File: src/rtl/delay_steer_ctrl.sv
// Steering controller: fetches one tap delay per channel from the angle/channel
// table into shadow registers, then commits all channels together on a PCM strobe.
module delay_steer_ctrl #(
    parameter int NUM_CH    = 8,
    parameter int CH_W      = 3,
    parameter int DELAY_W   = 4,
    parameter int MAX_DELAY = 16,
    parameter int ANGLE_W   = 4
) (
    input  logic                        clk,
    input  logic                        rst,
    input  logic                        sample_valid,
    input  logic                        steer_valid,
    input  logic [ANGLE_W-1:0]          steer_angle,
    output logic                        steer_ready,
    output logic                        tbl_rd_en,
    output logic [ANGLE_W+CH_W-1:0]     tbl_addr,
    input  logic [DELAY_W:0]            tbl_data,
    output logic [NUM_CH*DELAY_W-1:0]   delays_out,
    output logic                        delays_update,
    output logic [ANGLE_W-1:0]          cur_angle,
    output logic                        clamp_err,
    input  logic                        clamp_clr
);

    localparam int TW = DELAY_W + 1;
    localparam logic [DELAY_W:0] MAX_TAP = TW'(MAX_DELAY - 1);

    typedef enum logic [1:0] {IDLE, FETCH, DRAIN, ARM} state_t;

    state_t                          state_q, state_d;
    logic [CH_W-1:0]                 ch_q, ch_d;
    logic [ANGLE_W-1:0]              ang_q, ang_d;
    logic                            cap_vld_q;
    logic [CH_W-1:0]                 cap_ch_q;
    logic [NUM_CH-1:0][DELAY_W-1:0]  shadow_q;
    logic [NUM_CH*DELAY_W-1:0]       delays_q;
    logic [ANGLE_W-1:0]              cur_q;
    logic                            upd_q;
    logic                            clamp_q;
    logic                            commit;
    logic                            over;
    logic [DELAY_W-1:0]              cap_val;

    assign over    = tbl_data > MAX_TAP;
    assign cap_val = over ? MAX_TAP[DELAY_W-1:0] : tbl_data[DELAY_W-1:0];

    always_comb begin
        state_d     = state_q;
        ch_d        = ch_q;
        ang_d       = ang_q;
        steer_ready = 1'b0;
        tbl_rd_en   = 1'b0;
        commit      = 1'b0;
        case (state_q)
            IDLE: begin
                steer_ready = !rst;
                if (steer_valid) begin
                    ang_d   = steer_angle;
                    ch_d    = '0;
                    state_d = FETCH;
                end
            end
            FETCH: begin
                tbl_rd_en = 1'b1;
                if (ch_q == CH_W'(NUM_CH - 1)) begin
                    ch_d    = '0;
                    state_d = DRAIN;
                end else begin
                    ch_d = ch_q + 1'b1;
                end
            end
            DRAIN: state_d = ARM;
            ARM: begin
                if (sample_valid) begin
                    commit  = 1'b1;
                    state_d = IDLE;
                end
            end
            default: state_d = IDLE;
        endcase
    end

    // Table data lags its read by one cycle; the pipelined channel tag steers it.
    always_ff @(posedge clk) begin
        if (rst) begin
            state_q   <= IDLE;
            ch_q      <= '0;
            ang_q     <= '0;
            cap_vld_q <= 1'b0;
            cap_ch_q  <= '0;
            shadow_q  <= '0;
            delays_q  <= '0;
            cur_q     <= '0;
            upd_q     <= 1'b0;
            clamp_q   <= 1'b0;
        end else begin
            state_q   <= state_d;
            ch_q      <= ch_d;
            ang_q     <= ang_d;
            cap_vld_q <= tbl_rd_en;
            cap_ch_q  <= ch_q;
            if (cap_vld_q)
                shadow_q[cap_ch_q] <= cap_val;
            // A new clamp event takes priority over a simultaneous clear.
            if (cap_vld_q && over)
                clamp_q <= 1'b1;
            else if (clamp_clr)
                clamp_q <= 1'b0;
            if (commit) begin
                delays_q <= shadow_q;
                cur_q    <= ang_q;
            end
            upd_q <= commit;
        end
    end

    assign tbl_addr      = {ang_q, ch_q};
    assign delays_out    = delays_q;
    assign delays_update = upd_q;
    assign cur_angle     = cur_q;
    assign clamp_err     = clamp_q;

endmodule

File: config.mk
export PLATFORM = asap7
export DESIGN_NAME = delay_steer_ctrl
export DESIGN_NICKNAME = d
export VERILOG_FILES = /design/src/rtl/delay_steer_ctrl.sv
export SDC_FILE = /design/constraint.sdc
export NUM_CORES = 1
export LEC_CHECK = 0
export BUFFER_PORTS_ARGS = -buffer_cell BUFx2_ASAP7_75t_R
export CORE_UTILIZATION = 45
export CORNER = TC
export DETAILED_ROUTE_END_ITERATION = 7
export PLACE_DENSITY = 0.67
export SYNTH_ARGS = -nofsm -noshare
export SYNTH_HDL_FRONTEND = slang
export SYNTH_SLANG_ARGS = --single-unit
export TNS_END_PERCENT = 10
File: constraint.sdc
# times in ps, capacitances in fF
create_clock -name clk -period 270 [get_ports clk]
set_clock_uncertainty 5 [all_clocks]
set_input_delay 27 -clock clk [delete_from_list [all_inputs] [get_ports clk]]
set_output_delay 27 -clock clk [all_outputs]
set_load 5 [all_outputs]
==> results by group, run 1 <==
Global route
  – First-pass GRT wire length: 1560 µm
  – Total overflow reported by the global router: 0
  – Vias in the first global route: 3412
  – Overall Global Routing Usage: 0.0703
  – Pin count of the biggest net entering global routing: 48

Yosys
  – Average cell area after synthesis: 0.150 µm²
  – Synthesized netlist cell count: 356
  – Most common flop cell mapped by yosys: DFFHQNx1_ASAP7_75t_R
  – Register bit total from synthesis: 83
  – Fraction of post-synthesis cell area in the top cell type by area: 0.452
  – Main area contributors after synthesis: DFFHQNx1_ASAP7_75t_R 45%, AOI211x1_ASAP7_75t_R 22%, AND4x1_ASAP7_75t_R 10%
  – Post-Syn Nets: 370
  – Post-synthesis cell area: 53.5 µm²
  – FFs w/ async S/R, synth: 0
  – Synth unique cells: 26
  – Synth Warn #: 1
  – Cell taking the most area after synthesis: DFFHQNx1_ASAP7_75t_R
  – Sequential area share after synthesis: 0.452

Die
  – Horizontal die dimension: 12.9 µm
  – Number of placement rows: 40
  – Chip Height: 12.9 µm
  – Placeable core region: 117 µm²
  – Total I/O pin count: 61
  – Effective utilization at floorplan: 0.456
  – Floorplan die area: 166 µm²

Drt
  – Detailed-route via count: 3467
  – Via density per instance: 7.05
  – DRC errors left: 0
  – First-pass iteration count of the detailed router: 4
  – Remaining antenna violation count: 0
  – Mean routed wirelength per cell: 1.90 µm
  – DRC marker count from the first detailed-route iteration: 104
  – Total detailed-routing wirelength: 936 µm

Critical path
  – Cell with the largest stage delay on the worst path: DFFHQNx1_ASAP7_75t_R
  – Family of cells with the greatest summed delay on the critical path: flip-flops
  – Crit Path Class: register to output pin
  – Endpoint class of the critical path: output pin
  – Buffers plus inverters on the worst setup path: 2
  – Arrival time of data at the critical path endpoint: 227 ps
  – Start of the worst register-to-register path: cap_ch_q[1]
  – CP cell instances: INVx1 -> AND2x2 -> BUFx2
  – Crit path from: state_q[0]
  – Maximum fanout encountered on the critical timing path: 6
  – Critical path data required time: 238 ps
  – Type of origin of the critical path: register
  – Crit-path max cell delay: 73 ps

Pwr
  – Static Leakage: 48.8 nW
  – Power density over the cells: 11000 nW/µm²
  – Highest ir drop seen on vdd: 4.79 mV

Timing
  – Final min period: 259 ps
  – Final hold violations: 0
  – Slew @ Worst Pin: 185 ps
  – Final clock period utilization by the worst path: 0.959
  – Sum Neg Setup Slack: 0 ps
  – Count of endpoints failing setup in the final report: 0
  – RSZ-0062 raised after global routing: false
  – Final max-slew violation count: 0
  – Remaining max-slew budget at the tightest pin: 0.422
  – Maximum operating frequency: 3860 MHz
  – WHS: 2.79 ps

Finish
  – Fill cell count: 590
  – Antenna cells: 0
  – # nets final: 422
  – Area added between synthesis and finish: 12.5%
  – Final core area utilization: 0.514
  – Share of final-layout standard cells stronger than drive strength 1: 0.250

Clock network
  – Post-CTS Setup Inserts: 0
  – Clock net sink count: 83
  – Root buffer selected by CTS: BUFx4_ASAP7_75t_R
  – Clock latency on the worst-skew pair: 64 ps
  – Total clock buffers created by CTS: 9
  – Count of cells resized by post-cts repair: 0
  – Clock slew at the register clock pins of the worst setup and hold paths: 26 ps
  – # H-tree levels: 3
  – Max clock buf depth: 2
  – CTS tree: built

Place
  – Routability congestion estimate: 0.522
  – Detailed-placement wirelength estimate: 635 µm
  – Input/output buffers: 60

Hold path
  – Source of the worst hold timing path: steer_valid
  – Hold/Removal Path Class: input port to register

Flow run
  – Number of maximum-capacitance violations: 0

Status
  – Outcome: finished, final reports clean
==> metal layers <==
layer,vias up,track usage,routed length (µm),share of wire
M3,127,0.142,463,0.49
M5,0,0.0320,45,0.048
M7,-,0,0,0
M6,0,0,0,0
M2,1882,0.152,375,0.40
M1,1406,-,-,-
M4,52,0.0185,51,0.054
==> flip-flops by register name, summed over array words and instances (netlist names) <==
| signal | flops |
|---|---|
| cur_angle | 4 |
| ch_q | 3 |
| cap_vld_q | 1 |
| shadow_q | 32 |
| state_q | 2 |
| delays_out | 32 |
| clamp_err | 1 |
| cap_ch_q | 3 |
| delays_update | 1 |
| ang_q | 4 |
==> placed cells by master, fill, tap and decap left out, drive strengths merged <==
cell	synthesis	routed
OR5	1	1
NAND2	6	6
AND2	3	3
AO21	2	2
AOI211	68	68
NOR2	11	11
AOI21	1	1
AND4	55	55
OAI21	1	1
AO32	1	1
OA211	6	6
AND3	10	10
AO22	1	1
OR3	2	2
INV	54	57
NAND3	1	1
BUF	35	88
AND5	8	8
DFFHQN	83	83
OR4	7	7
==> power breakdown <==
| group | total (mW) | leakage [nW] | internal (mW) | switching [mW] |
|---|---|---|---|---|
| sequential | 0.373 | 18.2 | 0.367 | 0.00526 |
| clock | 0.243 | 2.40 | 0.120 | 0.123 |
| combinational | 0.0480 | 28.2 | 0.0151 | 0.0329 |
==> worst min-delay path, cell delays in order <==
cell                 delay, ps
BUFx2_ASAP7_75t_R           18
OAI21x1_ASAP7_75t_R          9
OA211x2_ASAP7_75t_R         30
==> timing repair <==
| action | CTS | global route |
|---|---|---|
| hold endpoints to repair | 5 | 0 |
| hold buffers | 5 | 0 |
| setup endpoints to repair | 0 | 0 |
==> per-stage QoR <==
step,total power [mW],cell area (µm²),worst slack [ps],std cells
floorplan,0.426,53.5,67.3,356
global placement,0.435,58.0,38.6,472
detailed placement,0.435,58.0,32.6,472
CTS,0.667,60.2,10.8,492
global route,0.680,60.2,0.187,492
finish,0.664,60.2,11.0,492
==> synth_stat cells (2+ instances only) <==
library cell,number
AOI211x1_ASAP7_75t_R,68
AND3x1_ASAP7_75t_R,10
BUFx2_ASAP7_75t_R,27
AND5x1_ASAP7_75t_R,8
AO21x1_ASAP7_75t_R,2
OR4x1_ASAP7_75t_R,7
BUFx12f_ASAP7_75t_R,3
INVx1_ASAP7_75t_R,53
NOR2x1_ASAP7_75t_R,10
DFFHQNx1_ASAP7_75t_R,83
AND4x1_ASAP7_75t_R,55
BUFx3_ASAP7_75t_R,4
OA211x2_ASAP7_75t_R,6
AND2x2_ASAP7_75t_R,3
NAND2x1_ASAP7_75t_R,6
==> kinds of logic after synthesis <==
logic type	synth area share
flip-flops	0.452
AO/OA/AOI/OAI	0.248
AND/OR/NAND/NOR	0.195
buffers and inverters	0.105
==> layout make-up <==
class	count	area, µm²	share of cell area
sequential	83	24.2	0.402
multi-input combinational	184	23.7	0.393
timing repair buffer	76	5.77	0.0959
inverter	54	2.38	0.0395
tap	80	2.33	0.0388
clock buffer	12	1.63	0.0271
clock inverter	3	0.219	0.00363
==> final timing paths <==
kind,endpoint,slack (ps),cells after the start
max,tbl_rd_en,11,3
min,ch_q[0],3,3
max reg2reg,shadow_q[21],31,3
min reg2reg,shadow_q[28],53,1
Power figures use the tool's default switching activity.
==> run 2: changes to the inputs <==
BUFFER_PORTS_ARGS = -buffer_cell BUFx4_ASAP7_75t_R   (was -buffer_cell BUFx2_ASAP7_75t_R)
==> run 2 against run 1 <==
Against the previous run:
- register-to-register slack improved by 2 ps
- via count increased by 0.37%
- worst hold slack improved by 1.8 ps
- critical path type unchanged
- sequential share of layout area decreased by 1.5 points
==> results by group, run 2 (synthesized netlist as in run 1, its figures left out) <==
Status
  – Outcome: finished, final reports clean

Pwr
  – Share of power burned in combinational logic: 0.076
  – Clock share of power: 0.380
  – Register share of total power: 0.544
  – Static Leakage: 54.6 nW
  – Net switching power figure: 0.161 mW
  – Cell internal power dissipation: 0.524 mW
  – Power density over the cells: 11000 nW/µm²
  – Switching part of the total: 0.235
  – Highest ir drop seen on vdd: 6.72 mV

Global route
  – Vias in the first global route: 3320
  – Total overflow reported by the global router: 0
  – First-pass GRT wire length: 1540 µm
  – Overall Global Routing Usage: 0.0701
  – Pin count of the biggest net entering global routing: 43

Drt
  – DRC errors left: 0
  – First-pass iteration count of the detailed router: 3
  – Detailed-route via count: 3480
  – Remaining antenna violation count: 0
  – DRC marker count from the first detailed-route iteration: 104
  – Total detailed-routing wirelength: 924 µm
  – Via density per instance: 7.00
  – Mean routed wirelength per cell: 1.86 µm

Critical path
  – Crit-path max cell delay: 76 ps
  – CP cell instances: INVx2 -> AND2x2 -> BUFx4
  – Crit Path Class: register to output pin
  – Maximum fanout encountered on the critical timing path: 9
  – Type of origin of the critical path: register
  – Cell with the largest stage delay on the worst path: DFFHQNx1_ASAP7_75t_R
  – Endpoint class of the critical path: output pin
  – Arrival time of data at the critical path endpoint: 228 ps
  – Critical path data required time: 238 ps

Clock network
  – # H-tree levels: 3
  – Clock latency on the worst-skew pair: 63 ps
  – Root buffer selected by CTS: BUFx4_ASAP7_75t_R
  – Clock slew at the register clock pins of the worst setup and hold paths: 25 ps
  – Clock net sink count: 83
  – CTS tree: built
  – Post-CTS Setup Inserts: 0
  – Max clock buf depth: 2
  – Total clock buffers created by CTS: 9

Finish
  – Final core area utilization: 0.533
  – Antenna cells: 0
  – Finished Layout Cells: 497
  – Most frequent cells in the layout: 83 x DFFHQNx1_ASAP7_75t_R, 69 x BUFx4_ASAP7_75t_R, 68 x AOI211x1_ASAP7_75t_R
  – Share of final-layout standard cells stronger than drive strength 1: 0.261
  – # nets final: 426
  – Most common cell after layout, fill and taps aside: DFFHQNx1_ASAP7_75t_R
  – Area added between synthesis and finish: 16.8%

Timing
  – Slew @ Worst Pin: 161 ps
  – Count of endpoints failing setup in the final report: 0
  – RSZ-0062 raised after global routing: false
  – Final min period: 260 ps
  – Maximum operating frequency: 3840 MHz
  – Sum Neg Setup Slack: 0 ps
  – Remaining max-slew budget at the tightest pin: 0.497
  – Slack of the critical path: 9.76 ps
  – Final hold violations: 0
  – Final max-slew violation count: 0
  – Final clock period utilization by the worst path: 0.964

Flow run
  – Number of maximum-capacitance violations: 0

Die
  – Effective utilization at floorplan: 0.456
  – Total I/O pin count: 61
  – Number of placement rows: 40
  – Placeable core region: 117 µm²
  – Floorplan die area: 166 µm²
  – Horizontal die dimension: 12.9 µm
  – Chip Height: 12.9 µm

Place
  – Detailed-placement wirelength estimate: 646 µm
  – Routability congestion estimate: 0.530
  – Input/output buffers: 60
  – # placed instances: 473
  – Setup Slack @ Placement: 33.6 ps

Hold path
  – Hold/Removal Path Class: input port to register
## run 2: changes by cell type in the layout (fill, tap and decap cells not counted), sizes merged
cell | before | now
BUF | 88 | 94
INV | 57 | 56
## run 2: worst max-delay path, delay by kind of cell, from the launching register on
family        cells  cell delay (ps)
flops             1               76
buf+inv           2               60
simple gates      1               28
## run 2: worst paths after layout
path         cells past startpoint    startpoint        endpoint  slack, ps
max reg2reg                      4    state_q[1]  delays_out[18]         33
max                              3    state_q[0]       tbl_rd_en         10
min                              3   steer_valid         ch_q[0]          5
min reg2reg                      1  shadow_q[27]    shadow_q[27]         52
## run 2: metal layers
layer  up-vias  routed length (µm)  global-route usage
M7           -                   0                   0
M6           0                   0                   0
M5           0                  40              0.0271
M4          53                  62              0.0204
M3         147                 459               0.141
M2        1865                 361               0.155
M1        1415                   -                   -
## run 2: power by group through the flow
stage	clock network, mW	logic (mW)	registers [mW]
floorplan	0	0.0385	0.387
CTS	0.263	0.0522	0.373
detailed placement	0	0.0504	0.388
global placement	0	0.0501	0.388
finish	0.260	0.0523	0.373
global route	0.275	0.0547	0.373
## run 2: area by class of cell
cell class	instances	area [µm²]
clock buffer	14	1.91
timing repair buffer	80	7.81
sequential	83	24.2
multi-input combinational	184	23.7
fill	598	54.8
tap	80	2.33
clock inverter	2	0.146
inverter	54	2.39
## run 2: stage by stage
step,total power [mW],hold slack (ps),cell area (µm²)
after floorplan,0.426,41.4,53.5
after global placement,0.438,52.5,59.8
after detailed placement,0.439,52.6,59.8
after CTS,0.688,1.58,62.4
after global routing,0.702,0.435,62.5
final,0.685,4.64,62.5
## run 2: timing repair
item                                    in CTS  in global routing
endpoints found under the setup margin       1                  0
hold endpoints to repair                    11                  1
hold buffers                                 7                  1
resized for setup                            1                  0
==> run 3: changes to the inputs <==
ABC_AREA = 1   (was not set)
RECOVER_POWER = 50   (was not set)
==> run 3 against run 2 <==
Against the previous run:
- flip-flop and latch count stayed put
- register-to-register slack got worse by 19 ps
- total power is 20% higher
- global-route usage rose by 0.16 points
- critical path depth up 1
- clock power grew 6%
- critical endpoint is now steer_ready
- largest cell class is now multi-input gates
==> results by group, run 3 <==
Status
  – Outcome: finished, final reports clean

Global route
  – Total overflow reported by the global router: 0
  – Pin count of the biggest net entering global routing: 37
  – Overall Global Routing Usage: 0.0717
  – Vias in the first global route: 3466
  – First-pass GRT wire length: 1570 µm

Yosys
  – Post-synthesis cell area: 53.7 µm²
  – Register bit total from synthesis: 83
  – Cell types with the highest counts after synthesis: 83 x DFFHQNx1_ASAP7_75t_R, 58 x INVx1_ASAP7_75t_R, 41 x AOI21x1_ASAP7_75t_R
  – Most common flop cell mapped by yosys: DFFHQNx1_ASAP7_75t_R
  – Most frequently used cell type in the post-synthesis netlist: DFFHQNx1_ASAP7_75t_R
  – Synth unique cells: 20
  – Average cell area after synthesis: 0.136 µm²
  – Synthesized netlist cell count: 396
  – Main area contributors after synthesis: DFFHQNx1_ASAP7_75t_R 45%, AOI211x1_ASAP7_75t_R 12%, AOI21x1_ASAP7_75t_R 8.9%
  – Synth Warn #: 1
  – Fraction of post-synthesis cell area in the top cell type by area: 0.451
  – Post-Syn Nets: 410
  – Sequential area share after synthesis: 0.451
  – Cell taking the most area after synthesis: DFFHQNx1_ASAP7_75t_R
  – FFs w/ async S/R, synth: 0

Finish
  – Final non-filler cell area: 64.0 µm²
  – Final core area utilization: 0.546
  – Area added between synthesis and finish: 19.3%
  – # nets final: 478
  – Most common cell after layout, fill and taps aside: DFFHQNx1_ASAP7_75t_R
  – Finished Layout Cells: 549
  – Antenna cells: 0
  – Share of final-layout standard cells stronger than drive strength 1: 0.224
  – Most frequent cells in the layout: 82 x DFFHQNx1_ASAP7_75t_R, 69 x BUFx4_ASAP7_75t_R, 58 x INVx1_ASAP7_75t_R
  – Fill cell count: 611

Pwr
  – Register share of total power: 0.490
  – Share of power burned in combinational logic: 0.174
  – Power density over the cells: 12800 nW/µm²
  – Clock share of power: 0.336
  – Static Leakage: 58.6 nW
  – Net switching power figure: 0.222 mW
  – Switching part of the total: 0.270
  – Cell internal power dissipation: 0.598 mW
  – Highest ir drop seen on vdd: 4.95 mV

Timing
  – Slew @ Worst Pin: 102 ps
  – Final min period: 256 ps
  – RSZ-0062 raised after global routing: false
  – Final hold violations: 0
  – Remaining max-slew budget at the tightest pin: 0.681
  – Final max-slew violation count: 0
  – Maximum operating frequency: 3910 MHz
  – Sum Neg Setup Slack: 0 ps
  – WHS: 1.93 ps
  – Final clock period utilization by the worst path: 0.948
  – Count of endpoints failing setup in the final report: 0

Drt
  – Total length of routed M4 wires: 72 µm
  – First-pass iteration count of the detailed router: 4
  – Uppermost signal routing layer after detailed routing: M5
  – Total M3 wirelength after detailed routing: 436 µm
  – Total detailed-routing wirelength: 932 µm
  – Remaining antenna violation count: 0
  – Via density per instance: 6.38
  – DRC marker count from the first detailed-route iteration: 67
  – DRC errors left: 0
  – Detailed-route via count: 3505
  – Mean routed wirelength per cell: 1.70 µm
  – M2 routed wirelength after detailed routing: 392 µm

Clock network
  – CTS tree: built
  – # H-tree levels: 3
  – Total clock buffers created by CTS: 9
  – Root buffer selected by CTS: BUFx4_ASAP7_75t_R
  – Max clock buf depth: 2
  – Clock slew at the register clock pins of the worst setup and hold paths: 24 ps
  – Clock net sink count: 83
  – Clock latency on the worst-skew pair: 63 ps

Die
  – Effective utilization at floorplan: 0.458
  – Placeable core region: 117 µm²
  – Floorplan die area: 167 µm²
  – Horizontal die dimension: 12.9 µm
  – Number of placement rows: 40
  – Total I/O pin count: 61
  – Chip Height: 12.9 µm

Place
  – Input/output buffers: 60
  – Post-place instance area: 61.2 µm²
  – # placed instances: 523
  – Detailed-placement wirelength estimate: 651 µm
  – Routability congestion estimate: 0.534

Critical path
  – Arrival time of data at the critical path endpoint: 224 ps
  – Endpoint class of the critical path: output pin
  – Maximum fanout encountered on the critical timing path: 6
  – Crit-path max cell delay: 56 ps
  – Cell with the largest stage delay on the worst path: DFFHQNx1_ASAP7_75t_R
  – Critical path data required time: 238 ps
  – Crit Path Class: register to output pin
  – CP cell instances: BUFx3 -> NAND2x1 -> NOR2x1 -> BUFx4
  – Type of origin of the critical path: register

Flow run
  – Number of maximum-capacitance violations: 0

Hold path
  – Hold/Removal Path Class: input port to register
## run 3: changes by cell type after synthesis, sizes merged, moves of 6 or more
| cell | delta |
|---|---|
| OR4 | -7 |
| AND5 | -8 |
| AND3 | +23 |
| AO21 | +33 |
| BUF | -9 |
| AOI211 | -32 |
| OR3 | +30 |
| OA211 | -6 |
| AOI21 | +40 |
| INV | +7 |
| NAND2 | +9 |
| NOR2 | +14 |
| AND4 | -55 |
## run 3: final timing paths
| path | from | endpoint | slack [ps] | cells past startpoint |
|---|---|---|---|---|
| setup reg to reg | state_q[1] | delays_out[28] | 15 | 4 |
| setup / recovery | state_q[0] | steer_ready | 14 | 4 |
| hold reg to reg | ang_q[3] | ang_q[3] | 48 | 1 |
| hold / removal | steer_valid | state_q[1] | 2 | 5 |
## run 3: layout make-up
class / instances / area [µm²] / share of cell area
Tap cell: 80 / 2.33 / 0.0364
Timing Repair Buffer: 83 / 8.09 / 0.126
Sequential cell: 83 / 24.2 / 0.378
Inverter: 61 / 2.71 / 0.0423
Clock buffer: 15 / 2.16 / 0.0337
Clock inverter: 1 / 0.0729 / 0.00114
Multi-Input combinational cell: 226 / 24.5 / 0.382
## run 3: cell families after synthesis
kind of cell | count (synthesis) | share of synthesized area
and+or+nand+nor | 108 | 0.181
buffers and inverters | 87 | 0.0913
AOI/OAI and AO/OA | 118 | 0.277
DFF | 83 | 0.451
## run 3: critical path, delay by kind of cell (launching register included)
| kind | cells | cell delay (ps) |
|---|---|---|
| and+or+nand+nor | 2 | 40 |
| DFF | 1 | 56 |
| buffers and inverters | 2 | 65 |
## run 3: routing by layer
metal  global-route usage  vias to the layer above
M2                  0.163                     1845
M4                 0.0277                       46
M6                      0                        0
M3                  0.138                      152
M5                 0.0243                        0
M7                      0                        -
M1                      -                     1462
## run 3: through the flow
step                setup WS (ps)  power (mW)
floorplan                    59.7       0.524
CTS                          6.54       0.826
global route                 4.13       0.843
global placement             43.9       0.558
detailed placement           41.0       0.559
finish                       14.0       0.819
## run 3: what timing repair did
action	4_1_cts	5_1_grt
hold buffers	6	3
pin swaps	0	0
gates cloned	0	0
hold endpoints to repair	7	3
setup buffers	1	0
resized for setup	0	1
setup endpoints to repair	1	2
## run 3: power by group through the flow
stage                     Clock (mW)  Combinational, mW  Sequential [mW]
after floorplan                    0              0.109            0.415
final                          0.276              0.142            0.401
after global routing           0.291              0.149            0.402
after detailed placement           0              0.141            0.418
after CTS                      0.280              0.144            0.402
after global placement             0              0.141            0.418
